### config.mk
export PLATFORM = ihp-sg13g2
export DESIGN_NAME = unary_dot_product_flat
export DESIGN_NICKNAME = d
export VERILOG_FILES = /design/src/rtl/unary_dot_product_if.sv /design/src/rtl/unary_dot_product.sv /design/src/flat_wrapper.sv
export SDC_FILE = /design/constraint.sdc
export NUM_CORES = 1
export LEC_CHECK = 0
export BUFFER_PORTS_ARGS = -buffer_cell sg13g2_buf_2
export CAP_MARGIN = 20
export CORE_AREA = 22 22 206 228
export CTS_CLUSTER_SIZE = 8
export DETAILED_ROUTE_END_ITERATION = 10
export DIE_AREA = 0 0 228 250
export GPL_TIMING_DRIVEN = 1
export PLACE_DENSITY_LB_ADDON = 0.3
export SYNTH_ARGS = -nofsm -noshare
export SYNTH_HDL_FRONTEND = slang
export SYNTH_SLANG_ARGS = --single-unit
### constraint.sdc
create_clock -name clk -period 10.4 [get_ports clk]
set_clock_uncertainty 0.2 [all_clocks]
set_input_delay 3.12 -clock clk [delete_from_list [all_inputs] [get_ports clk]]
set_output_delay 3.12 -clock clk [all_outputs]
set_load 0.01 [all_outputs]
### src/rtl/unary_dot_product_if.sv
// Operand/result handshake bundle for unary_dot_product.
// The master drives operands and out_ready; the slave (the datapath) returns the result.
interface unary_dot_product_if #(
    parameter int unsigned WIDTH     = 4,
    parameter int unsigned NUM_PRODS = 16,
    parameter int unsigned TREE_W    = $clog2(NUM_PRODS + 1),
    parameter int unsigned ACC_W     = 2 * WIDTH + $clog2(NUM_PRODS)
);
    logic                            in_valid;
    logic                            in_ready;
    logic [NUM_PRODS-1:0][WIDTH-1:0] w;
    logic [NUM_PRODS-1:0][WIDTH-1:0] x;
    logic [NUM_PRODS-1:0]            chan_en;
    logic [TREE_W-1:0]               stream_sum;
    logic                            out_valid;
    logic                            out_ready;
    logic [ACC_W-1:0]                result;
    logic                            overflow;

    modport master (
        output in_valid, w, x, chan_en, out_ready,
        input  in_ready, stream_sum, out_valid, result, overflow
    );

    modport slave (
        input  in_valid, w, x, chan_en, out_ready,
        output in_ready, stream_sum, out_valid, result, overflow
    );
endinterface

### src/rtl/unary_dot_product.sv
// Unary dot product: per-channel w*x pulse trains, popcount tree, binary accumulator.
// Define UDP_SATURATE_EN to clamp the accumulator on overflow instead of wrapping.
module unary_dot_product #(
    parameter int unsigned WIDTH     = 4,
    parameter int unsigned NUM_PRODS = 16,
    parameter int unsigned TREE_W    = $clog2(NUM_PRODS + 1),
    parameter int unsigned ACC_W     = 2 * WIDTH + $clog2(NUM_PRODS)
) (
    input logic                clk,
    input logic                reset,
    unary_dot_product_if.slave bus
);
    localparam logic [1:0] S_IDLE = 2'd0;
    localparam logic [1:0] S_RUN  = 2'd1;
    localparam logic [1:0] S_DONE = 2'd2;

    logic [1:0]                      state, state_nx;
    logic [NUM_PRODS-1:0][WIDTH-1:0] outer_q, inner_q, x0_q;
    logic [NUM_PRODS-1:0][WIDTH-1:0] outer_nx, inner_nx, x0_nx;
    logic [NUM_PRODS-1:0][WIDTH-1:0] outer_step, inner_step;
    logic [NUM_PRODS-1:0]            active;
    logic [TREE_W-1:0]               pop, stream_q, stream_nx;
    logic [ACC_W-1:0]                acc_q, acc_nx;
    logic [ACC_W:0]                  sum_ext;
    logic                            carry;
    logic                            ovf_q, ovf_nx;
    logic                            first_q;
    logic                            in_ready_q, out_valid_q;
    logic                            accept;

    // Nested down-counter step and per-cycle pulse popcount
    always_comb begin
        active     = '0;
        outer_step = outer_q;
        inner_step = inner_q;
        pop        = '0;
        for (int i = 0; i < int'(NUM_PRODS); i++) begin
            active[i] = (outer_q[i] != '0) && (inner_q[i] != '0);
            if (active[i]) begin
                if (inner_q[i] > WIDTH'(1)) begin
                    inner_step[i] = inner_q[i] - WIDTH'(1);
                end else if (outer_q[i] > WIDTH'(1)) begin
                    inner_step[i] = x0_q[i];
                    outer_step[i] = outer_q[i] - WIDTH'(1);
                end else begin
                    inner_step[i] = '0;
                    outer_step[i] = '0;
                end
            end
            pop = pop + TREE_W'(active[i]);
        end
    end

    assign accept  = bus.in_valid && in_ready_q && (state == S_IDLE);
    assign sum_ext = (ACC_W+1)'(acc_q) + (ACC_W+1)'(stream_q);
    assign carry   = sum_ext[ACC_W];

    // Next-state and datapath next values
    always_comb begin
        state_nx  = state;
        outer_nx  = outer_q;
        inner_nx  = inner_q;
        x0_nx     = x0_q;
        acc_nx    = acc_q;
        ovf_nx    = ovf_q;
        stream_nx = '0;
        case (state)
            S_IDLE: begin
                if (accept) begin
                    state_nx = S_RUN;
                    acc_nx   = '0;
                    ovf_nx   = 1'b0;
                    for (int i = 0; i < int'(NUM_PRODS); i++) begin
                        outer_nx[i] = bus.chan_en[i] ? bus.w[i] : '0;
                        inner_nx[i] = bus.chan_en[i] ? bus.x[i] : '0;
                        x0_nx[i]    = bus.chan_en[i] ? bus.x[i] : '0;
                    end
                end
            end
            S_RUN: begin
                outer_nx = outer_step;
                inner_nx = inner_step;
                ovf_nx   = ovf_q | carry;
`ifdef UDP_SATURATE_EN
                acc_nx   = (carry || ovf_q) ? '1 : sum_ext[ACC_W-1:0];
`else
                acc_nx   = sum_ext[ACC_W-1:0];
`endif
                // The first RUN cycle always passes so an all-idle load still takes one pulse slot
                if (!first_q && (active == '0)) begin
                    state_nx = S_DONE;
                end else begin
                    stream_nx = pop;
                end
            end
            S_DONE: begin
                if (bus.out_ready) begin
                    state_nx = S_IDLE;
                end
            end
            default: begin
                state_nx = S_IDLE;
            end
        endcase
    end

    // State and datapath registers
    always_ff @(posedge clk or posedge reset) begin
        if (reset) begin
            state       <= S_IDLE;
            outer_q     <= '0;
            inner_q     <= '0;
            x0_q        <= '0;
            acc_q       <= '0;
            ovf_q       <= 1'b0;
            first_q     <= 1'b0;
            stream_q    <= '0;
            in_ready_q  <= 1'b0;
            out_valid_q <= 1'b0;
        end else begin
            state       <= state_nx;
            outer_q     <= outer_nx;
            inner_q     <= inner_nx;
            x0_q        <= x0_nx;
            acc_q       <= acc_nx;
            ovf_q       <= ovf_nx;
            first_q     <= accept;
            stream_q    <= stream_nx;
            in_ready_q  <= (state_nx == S_IDLE);
            out_valid_q <= (state_nx == S_DONE);
        end
    end

    assign bus.in_ready   = in_ready_q;
    assign bus.out_valid  = out_valid_q;
    assign bus.result     = acc_q;
    assign bus.overflow   = ovf_q;
    assign bus.stream_sum = stream_q;
endmodule
### src/flat_wrapper.sv
// flat-port wrapper written by rule: the top's interface ports become plain ports
module unary_dot_product_flat 
#(
    parameter int unsigned WIDTH     = 4,
    parameter int unsigned NUM_PRODS = 16,
    parameter int unsigned TREE_W    = $clog2(NUM_PRODS + 1),
    parameter int unsigned ACC_W     = 2 * WIDTH + $clog2(NUM_PRODS)
)
  (clk, reset, bus_in_valid, bus_w, bus_x, bus_chan_en, bus_out_ready, bus_in_ready, bus_stream_sum, bus_out_valid, bus_result, bus_overflow);
  unary_dot_product_if #(.WIDTH(WIDTH), .NUM_PRODS(NUM_PRODS), .TREE_W(TREE_W), .ACC_W(ACC_W)) bus_i ();
  input logic clk;
  input logic reset;
  input wire logic [$bits(bus_i.in_valid)-1:0] bus_in_valid;
  input wire logic [$bits(bus_i.w)-1:0] bus_w;
  input wire logic [$bits(bus_i.x)-1:0] bus_x;
  input wire logic [$bits(bus_i.chan_en)-1:0] bus_chan_en;
  input wire logic [$bits(bus_i.out_ready)-1:0] bus_out_ready;
  output wire logic [$bits(bus_i.in_ready)-1:0] bus_in_ready;
  output wire logic [$bits(bus_i.stream_sum)-1:0] bus_stream_sum;
  output wire logic [$bits(bus_i.out_valid)-1:0] bus_out_valid;
  output wire logic [$bits(bus_i.result)-1:0] bus_result;
  output wire logic [$bits(bus_i.overflow)-1:0] bus_overflow;
  assign bus_i.in_valid = bus_in_valid;
  assign bus_i.w = bus_w;
  assign bus_i.x = bus_x;
  assign bus_i.chan_en = bus_chan_en;
  assign bus_i.out_ready = bus_out_ready;
  assign bus_in_ready = bus_i.in_ready;
  assign bus_stream_sum = bus_i.stream_sum;
  assign bus_out_valid = bus_i.out_valid;
  assign bus_result = bus_i.result;
  assign bus_overflow = bus_i.overflow;
  unary_dot_product #(.WIDTH(WIDTH), .NUM_PRODS(NUM_PRODS), .TREE_W(TREE_W), .ACC_W(ACC_W)) u_core (.clk(clk), .reset(reset), .bus(bus_i));
endmodule
### ihp-sg13g2_excerpts/config.mk
# From ihp-sg13g2/config.mk (excerpt)
# The design's config.mk overrides what is set with ?=.
export DONT_USE_CELLS += \
sg13g2_lgcp_1 \
sg13g2_sighold \
sg13g2_slgcp_1 \
sg13g2_dfrbp_2
export CORE_MARGIN ?= 17.5
export PLACE_DENSITY ?= 0.65
export MIN_ROUTING_LAYER    ?= Metal2
export MAX_ROUTING_LAYER    ?= Metal5
### ihp-sg13g2_excerpts/tech.lef
# From ihp-sg13g2/lef/sg13g2_tech.lef (excerpt)
LAYER Metal2
  TYPE ROUTING ;
  DIRECTION VERTICAL ;
  PITCH 0.48 ;
  WIDTH 0.20 ;
END Metal2
LAYER Metal3
  TYPE ROUTING ;
  DIRECTION HORIZONTAL ;
  PITCH 0.42 ;
  WIDTH 0.20 ;
END Metal3
LAYER Metal4
  TYPE ROUTING ;
  DIRECTION VERTICAL ;
  PITCH 0.48 ;
  WIDTH 0.20 ;
END Metal4
LAYER Metal5
  TYPE ROUTING ;
  DIRECTION HORIZONTAL ;
  PITCH 0.42 ;
  WIDTH 0.20 ;
END Metal5
# From ihp-sg13g2/lef/sg13g2_stdcell.lef (excerpt)
SITE CoreSite
  CLASS CORE ;
  SIZE 0.48 BY 3.78 ;
END CoreSite
### ihp-sg13g2_excerpts/setRC.tcl
# From ihp-sg13g2/setRC.tcl (excerpt)
# kohm/um and pF/um, for estimates until the routed wires are extracted.
set_layer_rc -layer Metal2 -resistance 2.53519E-03 -capacitance 1.69121E-04
set_layer_rc -layer Metal3 -resistance 1.54329E-03 -capacitance 1.82832E-04
set_layer_rc -layer Metal4 -resistance 6.31424E-04 -capacitance 1.66454E-04
set_layer_rc -layer Metal5 -resistance 6.84051E-04 -capacitance 8.57431E-05
set_wire_rc -signal -resistance 2.07259E-03 -capacitance 1.73072E-04
set_wire_rc -clock -resistance 2.48603E-03 -capacitance 1.44812E-04
### ihp-sg13g2_excerpts/cells.lib
/* Parts of the Liberty data used for synthesis and timing (excerpt, values as in the source). It
   holds, for a selection of cell families, the type with the most instances after synthesis of run
   1. It also covers part of the worst setup path after synthesis of run 1. Some of that path's arcs
   have their delay table, in full. Of an arc's conditions, only those that set its delay on the
   path are kept. The other tables are samples, cut to their first index points. Everything else is
   left out. */
/* ihp-sg13g2/lib/sg13g2_stdcell_typ_1p20V_25C.lib */
library (sg13g2_stdcell_typ_1p20V_25C) {
  delay_model : table_lookup;
  capacitive_load_unit (1,pf);
  leakage_power_unit : "1pW";
  time_unit : "1ns";
  voltage_unit : "1V";
  input_threshold_pct_fall : 50;
  input_threshold_pct_rise : 50;
  nom_temperature : 25;
  nom_voltage : 1.2;
  output_threshold_pct_fall : 50;
  output_threshold_pct_rise : 50;
  slew_lower_threshold_pct_fall : 20;
  slew_lower_threshold_pct_rise : 20;
  slew_upper_threshold_pct_fall : 80;
  slew_upper_threshold_pct_rise : 80;
  operating_conditions (sg13g2_stdcell_typ_1p20V_25C) {
    process : 1;
    temperature : 25;
    voltage : 1.2;
  }
  power_lut_template (POWER_7x7ds1) {
    variable_1 : input_transition_time;
    variable_2 : total_output_net_capacitance;
  }
  lu_table_template (TIMING_DELAY_7x7ds1) {
    variable_1 : input_net_transition;
    variable_2 : total_output_net_capacitance;
  }
  power_lut_template (passive_POWER_7x1ds1) {
    variable_1 : input_transition_time;
  }
  cell (sg13g2_dfrbpq_1) {
    area : 48.9888;
    cell_leakage_power : 510.516;
    pin (Q) {
      direction : "output";
      function : "IQ";
      max_capacitance : 0.3;
    }
    pin (CLK) {
      direction : "input";
      capacitance : 0.00276968;
      rise_capacitance : 0.00296935;
      fall_capacitance : 0.00253673;
      internal_power () {
        rise_power (passive_POWER_7x1ds1) {
          index_1 ("0.0186, 0.0966");
          values ( \
            "0.0110468, 0.0106605" \
          );
        }
      }
    }
    pin (D) {
      direction : "input";
      capacitance : 0.00141962;
      rise_capacitance : 0.00140953;
      fall_capacitance : 0.00142972;
    }
    pin (RESET_B) {
      direction : "input";
      capacitance : 0.00508666;
      rise_capacitance : 0.00509659;
      fall_capacitance : 0.00507838;
    }
    ff (IQ,IQN) {
      clear : "RESET_B'";
      clocked_on : "CLK";
      next_state : "D";
    }
  }
  cell (sg13g2_mux2_1) {
    area : 18.144;
    pin (X) {
      direction : "output";
      function : "(!S*A0)+(S*A1)";
      max_capacitance : 0.3;
      timing () {
        related_pin : "S";
        timing_sense : negative_unate;
        timing_type : combinational;
        when : "(A0 * !A1)";
        cell_fall (TIMING_DELAY_7x7ds1) {
          index_1 ("0.0186, 0.0966, 0.174, 0.3294, 0.6408, 1.263, 2.5074");
          index_2 ("0.001, 0.0234, 0.039, 0.0648, 0.108, 0.18, 0.3");
          values ( \
            "0.138607, 0.204684, 0.240811, 0.299048, 0.395457, 0.555442, 0.821987", \
            "0.171992, 0.237997, 0.274246, 0.332492, 0.428918, 0.58914, 0.855724", \
            "0.193266, 0.259153, 0.295551, 0.353757, 0.450214, 0.610351, 0.876965", \
            "0.223782, 0.289763, 0.326061, 0.384371, 0.480781, 0.640974, 0.90745", \
            "0.268417, 0.334422, 0.370815, 0.429111, 0.525507, 0.685743, 0.952196", \
            "0.330238, 0.396961, 0.433315, 0.491585, 0.588106, 0.748273, 1.01484", \
            "0.412935, 0.481315, 0.517845, 0.576458, 0.672935, 0.833431, 1.0999" \
          );
        }
      }
    }
    pin (A0) {
      direction : "input";
      capacitance : 0.00278055;
      rise_capacitance : 0.00282301;
      fall_capacitance : 0.00273808;
    }
    pin (A1) {
      direction : "input";
      capacitance : 0.00288461;
      rise_capacitance : 0.0029269;
      fall_capacitance : 0.00284232;
    }
    pin (S) {
      direction : "input";
      capacitance : 0.00505031;
      rise_capacitance : 0.00509659;
      fall_capacitance : 0.00500403;
    }
  }
  cell (sg13g2_nand4_1) {
    area : 10.8864;
    pin (Y) {
      direction : "output";
      function : "!(A*B*C*D)";
      max_capacitance : 0.3;
      timing () {
        related_pin : "C";
        timing_sense : negative_unate;
        timing_type : combinational;
        cell_fall (TIMING_DELAY_7x7ds1) {
          index_1 ("0.0186, 0.0966, 0.174, 0.3294, 0.6408, 1.263, 2.5074");
          index_2 ("0.001, 0.0234, 0.039, 0.0648, 0.108, 0.18, 0.3");
          values ( \
            "0.0791897, 0.257114, 0.379621, 0.581898, 0.920276, 1.48483, 2.42468", \
            "0.10484, 0.287102, 0.410026, 0.612881, 0.951772, 1.51633, 2.45636", \
            "0.122763, 0.31317, 0.436788, 0.639716, 0.978718, 1.5433, 2.48382", \
            "0.149237, 0.359991, 0.487556, 0.692292, 1.03187, 1.59691, 2.53813", \
            "0.184844, 0.43981, 0.57861, 0.793643, 1.13878, 1.70466, 2.64554", \
            "0.231357, 0.56474, 0.728882, 0.968928, 1.3381, 1.91894, 2.86522", \
            "0.305536, 0.750595, 0.96008, 1.24848, 1.67121, 2.30329, 3.28792" \
          );
        }
      }
    }
    pin (A) {
      direction : "input";
      capacitance : 0.00287103;
      rise_capacitance : 0.00290247;
      fall_capacitance : 0.00283958;
    }
    pin (B) {
      direction : "input";
      capacitance : 0.00301034;
      rise_capacitance : 0.00310698;
      fall_capacitance : 0.00291369;
    }
    pin (C) {
      direction : "input";
      capacitance : 0.00302907;
      rise_capacitance : 0.00313842;
      fall_capacitance : 0.00291972;
    }
    pin (D) {
      direction : "input";
      capacitance : 0.00299934;
      rise_capacitance : 0.00312127;
      fall_capacitance : 0.00287742;
    }
  }
  cell (sg13g2_nor2_1) {
    area : 7.2576;
    cell_leakage_power : 82.9235;
    pin (Y) {
      direction : "output";
      function : "!(A+B)";
      max_capacitance : 0.3;
    }
    pin (A) {
      direction : "input";
      capacitance : 0.00304068;
      rise_capacitance : 0.00301218;
      fall_capacitance : 0.00306918;
    }
    pin (B) {
      direction : "input";
      capacitance : 0.00291906;
      rise_capacitance : 0.00299277;
      fall_capacitance : 0.00284534;
    }
  }
  cell (sg13g2_o21ai_1) {
    area : 9.072;
    cell_leakage_power : 126.64;
    pin (Y) {
      direction : "output";
      function : "!((A1+A2)*B1)";
      max_capacitance : 0.3;
      internal_power () {
        related_pin : "B1";
        rise_power (POWER_7x7ds1) {
          index_1 ("0.0186, 0.0966");
          index_2 ("0.001, 0.0234, 0.039");
          values ( \
            "0.00172614, 0.00224959, 0.00224182", \
            "0.00156982, 0.00200902, 0.00204874" \
          );
        }
      }
    }
    pin (A1) {
      direction : "input";
      capacitance : 0.00337155;
      rise_capacitance : 0.00346418;
      fall_capacitance : 0.00327892;
    }
    pin (A2) {
      direction : "input";
      capacitance : 0.0033406;
      rise_capacitance : 0.00352754;
      fall_capacitance : 0.00315366;
    }
    pin (B1) {
      direction : "input";
      capacitance : 0.00320963;
      rise_capacitance : 0.00329962;
      fall_capacitance : 0.00311964;
    }
  }
}
[Yosys cells after proc, flatten, opt, wreduce, memory -nomap -nowiden]
Index checks and enable logic that the tools add are counted.
Cells by class
  add/sub/neg operators: 48
  magnitude comparators: 32
  equality and inequality tests: 36
  muxes and demuxes: 142
  bitwise operators: 1
  reductions and logical operators: 90
Operators by type and width (number)
  2-to-1 mux 4 bit: 128
  case mux 64 bit (2 select lines): 2
  greater-than comparator 4 x 1 -> 1 bit, second input constant: 32
  2-to-1 mux 64 bit: 2
  nonzero test 4 bit: 32
  subtractor 4 x 1 -> 4 bit, second input constant: 32
  adder 5 x 1 -> 5 bit: 14
  AND reduction 4 bit: 16
  AND reduction 3 bit: 16
  != test 2 x 1 -> 1 bit, second input constant: 17
  != test 2 bit, second input constant: 16
  case mux 12 bit (2 select lines): 1
  logical AND 1 bit: 19
  logical NOT 16 bit: 1
  adder 12 x 5 -> 13 bit: 1
  2-to-1 mux 12 bit: 1
  2-to-1 mux 5 bit: 2
  2-to-1 mux 2 bit: 3
  case mux 2 bit (3 select lines): 1
  equality test 2 bit, second input constant: 2
  logical NOT 2 bit: 2
  AND reduction 2 bit: 2
  adder 1 x 1 -> 2 bit: 1
  equality test 2 x 1 -> 1 bit, second input constant: 1
  5 further kinds: 5
Storage, ports and cells
  register bits: 215
  bits of input ports: 148
  output and inout bits: 20
  logic and storage cells: 404

[Logic depth before layout (Yosys ltp)]
Gate-level depths: netlist of run 1.
  depth after elaboration: 19
  gate-level depth with buffers: 15
  gate-level depth less buffers: 12

[Least setup slack after synthesis of run 1]
No wires, ideal clock.
  path kind: input to register
  start: in bus_in_valid
  end: reg u_core.x0_q[17] (netlist name)
  setup time: 0.122 ns
  arrival time: 4.240 ns
  data required time: 10.078 ns
  slack: 5.839 ns
  stages: 7
  path buffers: 4
  cells stage by stage: nand4_1 buf_1 inv_1 buf_1 buf_1 buf_1 mux2_1
On the way
  cells in the longest elaborated chain, start to end: 3
RTL lines
  start: declaration: RTL line flat_wrapper.sv:13  | input wire logic [$bits(bus_i.in_valid)-1:0] bus_in_valid;
  logical AND 1 bit (2 in series): RTL line unary_dot_product.sv:54  | assign accept = bus.in_valid && in_ready_q && (state == S_IDLE);
  AND reduction 2 bit (no source line)
  end signal: assignment: RTL line unary_dot_product.sv:124  | x0_q <= x0_nx;
  end: declaration: RTL line unary_dot_product.sv:18  | logic [NUM_PRODS-1:0][WIDTH-1:0] outer_q, inner_q, x0_q;
No other way between the ends.
A chain may end at the register's enable or synchronous reset.

[The excerpt's cells in the synthesized netlist of run 1]
Instances and area
  o21ai_1: number 299, area 2712.5 um2
  dfrbpq_1: number 214, area 10483.6 um2
  nor2_1: number 165, area 1197.5 um2
  mux2_1: number 27, area 489.9 um2
  nand4_1: number 10, area 108.9 um2
  other types (25): number 942, area 8550.2 um2
  all cells: number 1657, area 23542.6 um2

[Worst setup path after synthesis of run 1, arc by arc]
No wires, ideal clock.
Launch
  path kind: input to register
  input arrival: 3.1200 ns
Arcs
  nand4_1: arc C to Y, edges rise to fall, input slew 0.0000 ns, fanout 1, load capacitance 0.0022 pF, cell delay 0.0828 ns, output arrival 3.2028 ns
  buf_1: arc A to X, edges fall to fall, input slew 0.0678 ns, fanout 7, load capacitance 0.0206 pF, cell delay 0.1226 ns, output arrival 3.3254 ns
  inv_1: arc A to Y, edges fall to rise, input slew 0.0723 ns, fanout 7, load capacitance 0.0198 pF, cell delay 0.1012 ns, output arrival 3.4266 ns
  buf_1: arc A to X, edges rise to rise, input slew 0.0939 ns, fanout 10, load capacitance 0.0286 pF, cell delay 0.1625 ns, output arrival 3.5892 ns
  buf_1: arc A to X, edges rise to rise, input slew 0.1248 ns, fanout 10, load capacitance 0.0394 pF, cell delay 0.2017 ns, output arrival 3.7909 ns
  buf_1: arc A to X, edges rise to rise, input slew 0.1684 ns, fanout 10, load capacitance 0.0510 pF, cell delay 0.2462 ns, output arrival 4.0371 ns
  mux2_1: arc S to X, edges rise to fall, input slew 0.2154 ns, fanout 1, load capacitance 0.0014 pF, cell delay 0.2026 ns, output arrival 4.2397 ns
End of the path
  arrival time: 4.2397 ns
  data required time: 10.0783 ns
  slack: 5.8386 ns

==> run_results.csv, run 1 <==
group,metric,value,unit
outcome,status,"completed",
sta,fmaxAchievable,198,MHz
critical_path,critical_path.endpoint_type,"asynchronous set/reset pin",
placement,gp_congestion,0.528,
flow_run,maxCapViolations,0,
yosys,syn-num-nets,1805,
drt,via_per_inst,6.82,
critical_path,slowest_stage,"buf_1",
clocking,numCtsBuffers,32,
floorplan,pin_count,168,
yosys,ys.flop_type,"dfrbpq_1",
yosys,synthXorXnorAreaFrac,0.0117,
yosys,ys_warn_count,1,
drt,finalWirelength,48.3,mm
critical_path,critPathMostFrequentCell,"buf_1",
sta,hold_viol_final,0,
floorplan,tap_cells,0,
floorplan,dieArea,57000,sq um
drt,routedWlPerCell,26.4,microns
sta,setup_viol,0,
final_layout,final_util,0.697,
worst_hold_path,hold_path_class,"flop to flop",
sta,worst_slew_pin_slew,0.474,ns
placement,hpwl,38.1,mm
global_route,grt-ovfl-total,0,
yosys,synth_comb_area_leader,"simple AND/OR/NAND/NOR gates",
final_layout,drive_gt1_frac,0.112,
sta,post-route-period-util,0.487,
critical_path,crit_chain,"buf_2, inv_1, buf_1, buf_1, buf_1, buf_1, buf_1, buf_1, buf_1",
critical_path,critPathTopFamily,"buffers and inverters",
global_route,grt_max_degree,9,
final_layout,syn_to_final_growth,11.1,%
critical_path,arrival,4.98,ns
global_route,antenna_found_initial,0,
sta,maxSlewHeadroom,0.811,
critical_path,required,10.32,ns
sta,layout_min_cycle_time,5.06,ns
drt,num_vias,12500,
sta,drv_fanout,0,
floorplan,num_rows,54,
critical_path,critical_path_class,"input port to asynchronous set/reset pin",
yosys,ys_types,30,
clocking,cts-root-buf,"buf_8",
yosys,ys_top_cells_by_area,"dfrbpq_1 45%, o21ai_1 12%, nor2_1 5.1%, nand2_1 4.8%, buf_1 4.1%",
final_layout,insertedDiodeCount,0,
yosys,synth_top_area_cell,"dfrbpq_1",
final_layout,fin_cells,1828,
clocking,clock_sinks,214,
drt,wl_metal3,21.5,mm
global_route,use_metal2,0.278,
final_layout,final_nets,1976,
yosys,yosys.area_share.simple,0.233,
placement,dp.cells,1794,
critical_path,critPathBufInv,9,
global_route,grt_pass1_wl,76.5,mm
floorplan,die_height,250,microns
yosys,synth_area_per_cell,14.2,sq um
sta,rsz0062_at_grt,"no",
floorplan,core,37500,sq um
sta,setup_tns,0,ns
yosys,netlist.area_leader.share,0.445,
global_route,track_usage,0.110,
global_route,globalRoutemetal3Util,0.170,
clocking,clockBufferDepth,3,
drt,route.metal4.wl,2.63,mm
critical_path,crit_path_start_kind,"input port",
drt,drt-pass1-iter-count,5,
yosys,syn_area,23500,sq um
critical_path,slowest_delay,0.25,ns
clocking,htree_levels,2,
yosys,synth_compound_area_frac,0.222,
clocking,cts_hold_buf,0,
critical_path,critPathMaxFanout,8,
drt,first_iter_violations,858,
yosys,synthMuxAreaShare,0.0208,
clocking,postCtsSetupRepairBufs,0,
drt,wl_metal2,24.2,mm
floorplan,die_w,228,microns
sta,final-max-slew-violation-count,0,
yosys,ys_ff_latch,214,
clocking,clk_pin_slew,0.03,ns
global_route,grt_most_used_layer,"Metal2",
placement,io_buffers,167,
global_route,groute.layer.metal4.usage,0.00568,
yosys,synth-seq-area-share,0.445,
global_route,first_global_vias,12100,
floorplan,start_util,0.627,
clocking,ctsResizeCount,0,
drt,ant_nets,0,
yosys,netlist_instances,1657,
clocking,clock_latency,0.30,ns
clocking,cts_tree,"built",
drt,drc,0,
-- registers in the layout, indices dropped and copies added, names as in the netlist --
register               cells
u_core.inner_q            64
u_core.outer_q            64
u_core.x0_q               64
u_core.bus.result         12
u_core.bus.stream_sum      5
u_core.bus.in_ready        1
u_core.bus.out_valid       1
u_core.bus.overflow        1
u_core.first_q             1
u_core.state               1
-- cells in the final DEF (no fill, tap or decap), drive strengths merged --
master | Yosys | layout
buf | 146 | 316
o21ai | 299 | 299
dfrbpq | 214 | 214
nor2 | 165 | 165
nand2 | 158 | 158
a21oi | 97 | 97
and2 | 84 | 84
inv | 81 | 82
nor3 | 79 | 79
a22oi | 77 | 77
nand3 | 44 | 44
a221oi | 39 | 39
mux2 | 27 | 27
nor4 | 25 | 25
a21o | 19 | 19
or4 | 19 | 19
xnor2 | 15 | 15
or3 | 15 | 15
nand2b | 13 | 13
or2 | 10 | 10
nand4 | 10 | 10
nor2b | 9 | 9
and3 | 5 | 5
xor2 | 4 | 4
and4 | 3 | 3
-- cells in the mapped netlist, types with 15 or more instances --
cell type,instances
a21oi_1,97
mux2_1,27
buf_1,133
nor4_1,25
nor3_1,79
a221oi_1,39
o21ai_1,299
a22oi_1,77
and2_1,84
dfrbpq_1,214
a21o_1,19
xnor2_1,15
nand3_1,44
nand2_1,157
inv_1,81
or4_1,19
nor2_1,165
-- cell families after synthesis --
logic type             Yosys count
AND/OR/NAND/NOR                639
XOR/XNOR                        19
multiplexers                    27
AO/OA/AOI/OAI                  531
flip-flops                     214
buffers and inverters          227
-- metal layers --
layer | part of all wire | vias up
Metal2 | 0.50 | 5691
Metal1 | - | 6316
Metal3 | 0.44 | 455
Metal4 | 0.054 | 0
Metal5 | 0 | -
-- layout make-up --
cell class / instances / area [sq um]
fillers: 1821 / 11400
inverters: 81 / 441
repair buffers: 283 / 2360
clock inverters: 1 / 7.26
flip-flops and latches: 214 / 10500
clock buffers: 33 / 1390
multi-input cells: 1216 / 11500
-- metrics by stage --
stage	hold WS [ns]	worst slack, ns	cell area (sq um)
3_3_place_gp	0.0714	5.08	24800
5_1_grt	0.102	5.19	26200
6_report	0.0835	5.34	26200
3_5_place_dp	0.0770	5.01	24800
2_1_floorplan	0.0604	3.25	23500
4_1_cts	0.0850	5.33	26200
-- worst reg2reg max path, delay by kind of cell (launching register included) --
family / cells / stage delay [ns]
AOI/OAI and AO/OA: 7 / 1.37
DFF: 1 / 0.22
and+or+nand+nor: 5 / 0.97
-- worst paths after layout --
check | end | slack, ns | cells past startpoint | startpoint
min in group asynchronous | u_core.x0_q[28] | 2.99 | 2 | reset
max in group clk | u_core.outer_q[31] | 5.52 | 10 | bus_in_valid
setup reg to reg | u_core.bus.stream_sum[3] | 7.50 | 12 | u_core.outer_q[41]
setup / recovery | u_core.inner_q[9] | 5.34 | 9 | reset
hold reg to reg | u_core.x0_q[0] | 0.08 | 2 | u_core.x0_q[0]
hold / removal | u_core.x0_q[0] | 0.08 | 2 | u_core.x0_q[0]
Power of run 1 is not shown: default switching activity piles up to over one toggle a cycle in this logic, so the estimate is an artifact.
==> run 2: changes to the inputs <==
--- a/config.mk
+++ b/config.mk
@@ -5,12 +5,13 @@
 export SDC_FILE = /design/constraint.sdc
 export NUM_CORES = 1
 export LEC_CHECK = 0
+export ABC_AREA = 1
 export BUFFER_PORTS_ARGS = -buffer_cell sg13g2_buf_2
 export CAP_MARGIN = 20
-export CORE_AREA = 22 22 206 228
+export CORE_AREA = 22 22 209 231
 export CTS_CLUSTER_SIZE = 8
 export DETAILED_ROUTE_END_ITERATION = 10
-export DIE_AREA = 0 0 228 250
+export DIE_AREA = 0 0 231 253
 export GPL_TIMING_DRIVEN = 1
 export PLACE_DENSITY_LB_ADDON = 0.3
 export SYNTH_ARGS = -nofsm -noshare
==> constraint.sdc (replaced) <==
create_clock -name clk -period 5 [get_ports clk]
set_clock_uncertainty 0.2 [all_clocks]
set_input_delay 1.5 -clock clk [delete_from_list [all_inputs] [get_ports clk]]
set_output_delay 1.5 -clock clk [all_outputs]
set_load 0.01 [all_outputs]
==> run_results.csv, run 2 <==
group,metric,value,unit
final_layout,reg_top3,"u_core.inner_q x64, u_core.outer_q x64, u_core.x0_q x64",
critical_path,slowest_stage,"nor2_1",
critical_path,critPathBufInv,4,
critical_path,critPathTopFamily,"simple AND/OR/NAND/NOR gates",
global_route,antenna_found_initial,0,
clocking,postCtsSetupRepairBufs,0,
floorplan,die_height,253,microns
yosys,synthTopCellsByCount,"250 x inv_1, 244 x a21oi_1, 214 x dfrbpq_1",
drt,drt-pass1-iter-count,5,
sta,fmaxAchievable,324,MHz
drt,finalWirelength,44.5,mm
clocking,clock_latency,0.30,ns
yosys,netlist_instances,1631,
critical_path,cp.depth,11,
drt,routedWlPerCell,23.9,microns
clocking,cts_hold_buf,0,
clocking,cts-root-buf,"buf_8",
clocking,clock_sinks,214,
drt,num_vias,11600,
sta,setup_tns,0,ns
critical_path,slowest_delay,0.26,ns
yosys,synth_top_area_cell,"dfrbpq_1",
global_route,grt-ovfl-total,0,
floorplan,start_util,0.575,
clocking,cts_tree,"built",
sta,hold_viol_final,0,
sta,layout_min_cycle_time,3.08,ns
drt,via_per_inst,6.24,
critical_path,r2r_start,"u_core.outer_q[25]",
yosys,ys_types,27,
yosys,syn_area,22300,sq um
final_layout,syn_to_final_growth,14.1,%
clocking,clk_pin_slew,0.03,ns
placement,io_buffers,167,
global_route,track_usage,0.0988,
clocking,clockBufferDepth,3,
worst_hold_path,min_from,"u_core.x0_q[14]",
floorplan,tap_cells,0,
yosys,ys_top_cells_by_area,"dfrbpq_1 47%, a21oi_1 9.9%, o21ai_1 6.9%, inv_1 6.1%, nand2_1 5.7%",
outcome,status,"completed",
global_route,grt_max_degree,9,
sta,post-route-period-util,0.616,
critical_path,arrival,3.06,ns
sta,worst_slew_pin_slew,0.399,ns
final_layout,final_common_cell,"inv_1",
yosys,synth-seq-area-share,0.469,
worst_hold_path,hold_path_class,"flop to flop",
critical_path,required,4.98,ns
worst_hold_path,hold_end,"u_core.x0_q[14]",
floorplan,num_rows,55,
floorplan,dieArea,58400,sq um
critical_path,r2r_slack,2.35,ns
placement,gp_congestion,0.558,
sta,rsz0062_at_grt,"no",
yosys,yosysMostFrequentCell,"inv_1",
global_route,first_global_vias,11600,
flow_run,maxCapViolations,0,
floorplan,die_w,231,microns
global_route,grt_pass1_wl,71.4,mm
clocking,htree_levels,2,
clocking,numCtsBuffers,32,
final_layout,layout_common_cells,"249 x inv_1, 244 x a21oi_1, 214 x dfrbpq_1, 175 x nand2_1, 171 x o21ai_1",
critical_path,critPathMaxFanout,8,
drt,ant_nets,0,
drt,drc,0,
critical_path,r2r_end,"u_core.bus.stream_sum[3]",
critical_path,critical_path_class,"input port to flop",
critical_path,crit_path_start_kind,"input port",
final_layout,insertedDiodeCount,0,
critical_path,r2r_cells,21,
clocking,ctsResizeCount,0,
yosys,ys_ff_latch,214,
sta,maxSlewHeadroom,0.841,
final_layout,drive_gt1_frac,0.124,
floorplan,core,38800,sq um
drt,first_iter_violations,638,
yosys,synth_area_per_cell,13.7,sq um
floorplan,pin_count,168,
yosys,netlist.area_leader.share,0.469,
yosys,ys_warn_count,1,
placement,hpwl,35.8,mm
final_layout,final_nets,2013,
sta,drv_fanout,0,
yosys,ys.flop_type,"dfrbpq_1",
yosys,syn-num-nets,1779,
sta,final-max-slew-violation-count,0,
sta,setup_viol,0,
worst_hold_path,hold_depth,2,
critical_path,crit_chain,"buf_2, nand2_1, nor2_1, nand2_1, inv_1, buf_1, a21oi_1, nor2_1, inv_1, a21oi_1, a21o_1",
critical_path,critical_path.endpoint_type,"flop",
-- run 2: area by class of cell --
type                    instances  area, sq um
repair buffers                259         2180
clock inverters                 1         7.26
clock buffers                  33         1390
flip-flops and latches        214        10500
fillers                      1982        13300
inverters                     254         1390
multi-input cells            1104        10000
-- run 2: routing by layer --
metal,GRT usage,up-vias,routed length (microns)
Metal2,0.245,5240,23100
Metal3,0.159,299,20100
Metal1,-,6101,-
Metal5,0,-,0
Metal4,0.000447,0,1360
-- run 2: cells by family after synthesis --
kind of cell,Yosys count,synth area share
AO/OA/AOI/OAI,535,0.231
XOR/XNOR,39,0.0253
buffers and inverters,313,0.0814
flip-flops,214,0.469
AND/OR/NAND/NOR,530,0.193
-- run 2: per-stage QoR --
stage	hold WS [ns]	util	area, sq um	cells	setup slack (ns)
after detailed placement	0.0785	0.621	24100	1831	1.62
after global placement	0.0767	0.621	24100	1831	1.67
after CTS	0.0864	0.657	25500	1865	1.95
after global routing	0.101	0.657	25500	1865	1.63
after floorplan	0.0660	-	22300	1631	1.25
final	0.0853	0.657	25500	1865	1.92
-- run 2: worst max-delay path by stage --
stage                 start             endpoint  slack [ns]
2_1_floorplan         reset  u_core.bus.in_ready        1.25
3_3_place_gp   bus_in_valid   u_core.outer_q[59]        1.67
3_5_place_dp   bus_in_valid    u_core.outer_q[1]        1.62
4_1_cts        bus_in_valid    u_core.outer_q[1]        1.95
5_1_grt        bus_in_valid    u_core.outer_q[1]        1.63
6_report       bus_in_valid    u_core.outer_q[5]        1.92
-- run 2: worst reg2reg max path, stage by stage (launching register included) --
cell and delay [ns]:
dfrbpq_1 0.20, nor3_2 0.17, inv_2 0.05, o21ai_1 0.25, nand2_2 0.13, nor2b_2 0.11
xnor2_1 0.18, inv_2 0.06, nand3_1 0.06, nand3_1 0.16, nand2_2 0.07, nand2_1 0.05
nand3_1 0.07, nand2_2 0.10, nand2_1 0.05, nand2_1 0.05, nor2_1 0.11, a21oi_2 0.06
o21ai_1 0.17, nand2_1 0.09, nand2_1 0.05, nor2b_2 0.09
Power of run 2 is left out for the same reason.
==> run 3: changes to the inputs <==
--- a/config.mk
+++ b/config.mk
@@ -5,13 +5,13 @@
 export SDC_FILE = /design/constraint.sdc
 export NUM_CORES = 1
 export LEC_CHECK = 0
-export ABC_AREA = 1
+export ABC_AREA = 0
 export BUFFER_PORTS_ARGS = -buffer_cell sg13g2_buf_2
 export CAP_MARGIN = 20
-export CORE_AREA = 22 22 209 231
+export CORE_AREA = 22 22 223 245
 export CTS_CLUSTER_SIZE = 8
 export DETAILED_ROUTE_END_ITERATION = 10
-export DIE_AREA = 0 0 231 253
+export DIE_AREA = 0 0 245 267
 export GPL_TIMING_DRIVEN = 1
 export PLACE_DENSITY_LB_ADDON = 0.3
 export SYNTH_ARGS = -nofsm -noshare
==> constraint.sdc (replaced) <==
create_clock -name clk -period 2.55 [get_ports clk]
set_clock_uncertainty 0.2 [all_clocks]
set_input_delay 0.765 -clock clk [delete_from_list [all_inputs] [get_ports clk]]
set_output_delay 0.765 -clock clk [all_outputs]
set_load 0.01 [all_outputs]
==> run_results.csv, run 3 (synthesis results as in run 1) <==
group,metric,value,unit
sta,layout_min_cycle_time,2.65,ns
critical_path,critical_path_class,"flop to flop",
sta,fmaxAchievable,378,MHz
clocking,cts-root-buf,"buf_8",
sta,setup_tns,-0.248,ns
sta,worst_slew_pin_slew,0.454,ns
final_layout,insertedDiodeCount,0,
drt,ant_nets,0,
placement,hpwl,39.2,mm
clocking,cts_tree,"built",
final_layout,drive_gt1_frac,0.128,
clocking,numCtsBuffers,32,
floorplan,die_w,245,microns
sta,maxSlewHeadroom,0.819,
floorplan,core,44000,sq um
global_route,antenna_found_initial,0,
drt,num_vias,12500,
final_layout,regArea,10500,sq um
floorplan,dieArea,65400,sq um
clocking,htree_levels,2,
outcome,status,"complete, but fails checks",
flow_run,maxCapViolations,0,
clocking,cts_hold_buf,0,
placement,io_buffers,167,
drt,via_per_inst,6.63,
sta,drv_fanout,0,
critical_path,required,2.51,ns
final_layout,fillerInstances,2384,
drt,routedWlPerCell,26.3,microns
sta,hold_viol_final,0,
final_layout,syn_to_final_growth,13.9,%
sta,final-max-slew-violation-count,0,
clocking,clock_latency,0.30,ns
critical_path,critical_path.endpoint_type,"flop",
drt,finalWirelength,49.7,mm
placement,gp_congestion,0.548,
final_layout,layout_common_cells,"299 x o21ai_1, 210 x dfrbpq_1, 185 x buf_2, 163 x nor2_1, 159 x buf_1",
floorplan,die_height,267,microns
floorplan,start_util,0.535,
global_route,track_usage,0.0968,
sta,rsz0062_at_grt,"yes",
worst_hold_path,hold_path_class,"flop to flop",
clocking,clk_pin_slew,0.03,ns
clocking,clock_sinks,214,
sta,setup_viol,3,
sta,post-route-period-util,1.04,
drt,drt-pass1-iter-count,4,
critical_path,crit_path_start_kind,"flop",
final_layout,multi_input_area,11600,sq um
critical_path,arrival,2.60,ns
drt,drc,0,
outcome,violations,"negative setup slack",
floorplan,pin_count,168,
global_route,grt_max_degree,9,
critical_path,critPathMaxFanout,6,
final_layout,final_nets,2042,
global_route,grt-ovfl-total,0,
drt,first_iter_violations,719,
global_route,grt_pass1_wl,77.9,mm
final_layout,reg_top3,"u_core.inner_q x64, u_core.outer_q x64, u_core.x0_q x64",
floorplan,num_rows,58,
floorplan,tap_cells,0,
final_layout,final_common_cell,"o21ai_1",
sta,timing.final.ws_setup,-0.0955,ns
clocking,clockBufferDepth,3,
global_route,first_global_vias,12200,
[run 3: cell types whose count changed in the layout (fill, tap and decap cells not counted), sizes merged, moves of 13 or more]
cell,previous run,this run
inv,255,82
a21oi,247,97
o21ai,171,299
buf,292,382
and2,1,84
nand3,87,44
a221oi,5,39
nor3,48,79
mux2,0,27
nand2,185,158
nor4,3,25
or4,0,19
or3,0,15
xnor2,28,15
[run 3: timing repair]
action | in CTS | in global routing
endpoints found under the setup margin | 3 | 4
setup buffers | 8 | 10
endpoints found under the hold margin | 0 | 0
pin swaps | 10 | 21
resized for setup | 3 | 18
[run 3: per-layer routing]
metal | up-vias | global-route usage | share of wire | routed length, microns
Metal2 | 5701 | 0.241 | 0.51 | 25400
Metal1 | 6460 | - | - | -
Metal4 | 4 | 0.00230 | 0.042 | 2070
Metal3 | 383 | 0.154 | 0.45 | 22200
Metal5 | - | 0 | 0.00032 | 16
[run 3: final cells by class]
cell class                 count  area share
multi-input combinational   1216       0.431
clock buffer                  33      0.0517
clock inverter                 1    0.000271
inverter                      81      0.0166
timing repair buffer         349       0.110
sequential                   214       0.391
[run 3: stage by stage]
step / cells / area, sq um / utilization / setup WS, ns / hold slack, ns
2_1_floorplan: 1657 / 23600 / - / 0.113 / 0.0604
3_3_place_gp: 1843 / 25200 / 0.573 / -0.0411 / 0.0726
3_5_place_dp: 1843 / 25200 / 0.573 / -0.0939 / 0.0737
4_1_cts: 1885 / 26700 / 0.606 / 0.00807 / 0.0810
5_1_grt: 1894 / 26800 / 0.610 / -0.233 / 0.0942
6_report: 1894 / 26800 / 0.610 / -0.0955 / 0.0753
[run 3: worst paths after layout]
path                                       endpoint  slack, ns               start  cells past startpoint
setup reg to reg           u_core.bus.stream_sum[3]       -0.1  u_core.outer_q[61]                     13
min in group asynchronous        u_core.outer_q[47]       0.50               reset                      2
hold reg to reg                     u_core.x0_q[14]       0.08     u_core.x0_q[14]                      2
hold / removal                      u_core.x0_q[14]       0.08     u_core.x0_q[14]                      2
setup / recovery           u_core.bus.stream_sum[3]       -0.1  u_core.outer_q[61]                     13
max in group asynchronous           u_core.x0_q[38]       1.03               reset                      5
[run 3: worst max-delay path, cell delays in order (launching register included)]
cell      delay (ns)
dfrbpq_1        0.19
nor3_1          0.22
a21oi_1         0.34
xor2_1          0.21
nand3_1         0.23
nand3_1         0.11
buf_2           0.10
or2_1           0.09
buf_1           0.08
a21oi_1         0.06
or4_1           0.22
a221oi_1        0.22
nand2_2         0.09
a221oi_1        0.15
Power of run 3 is left out for the same reason.
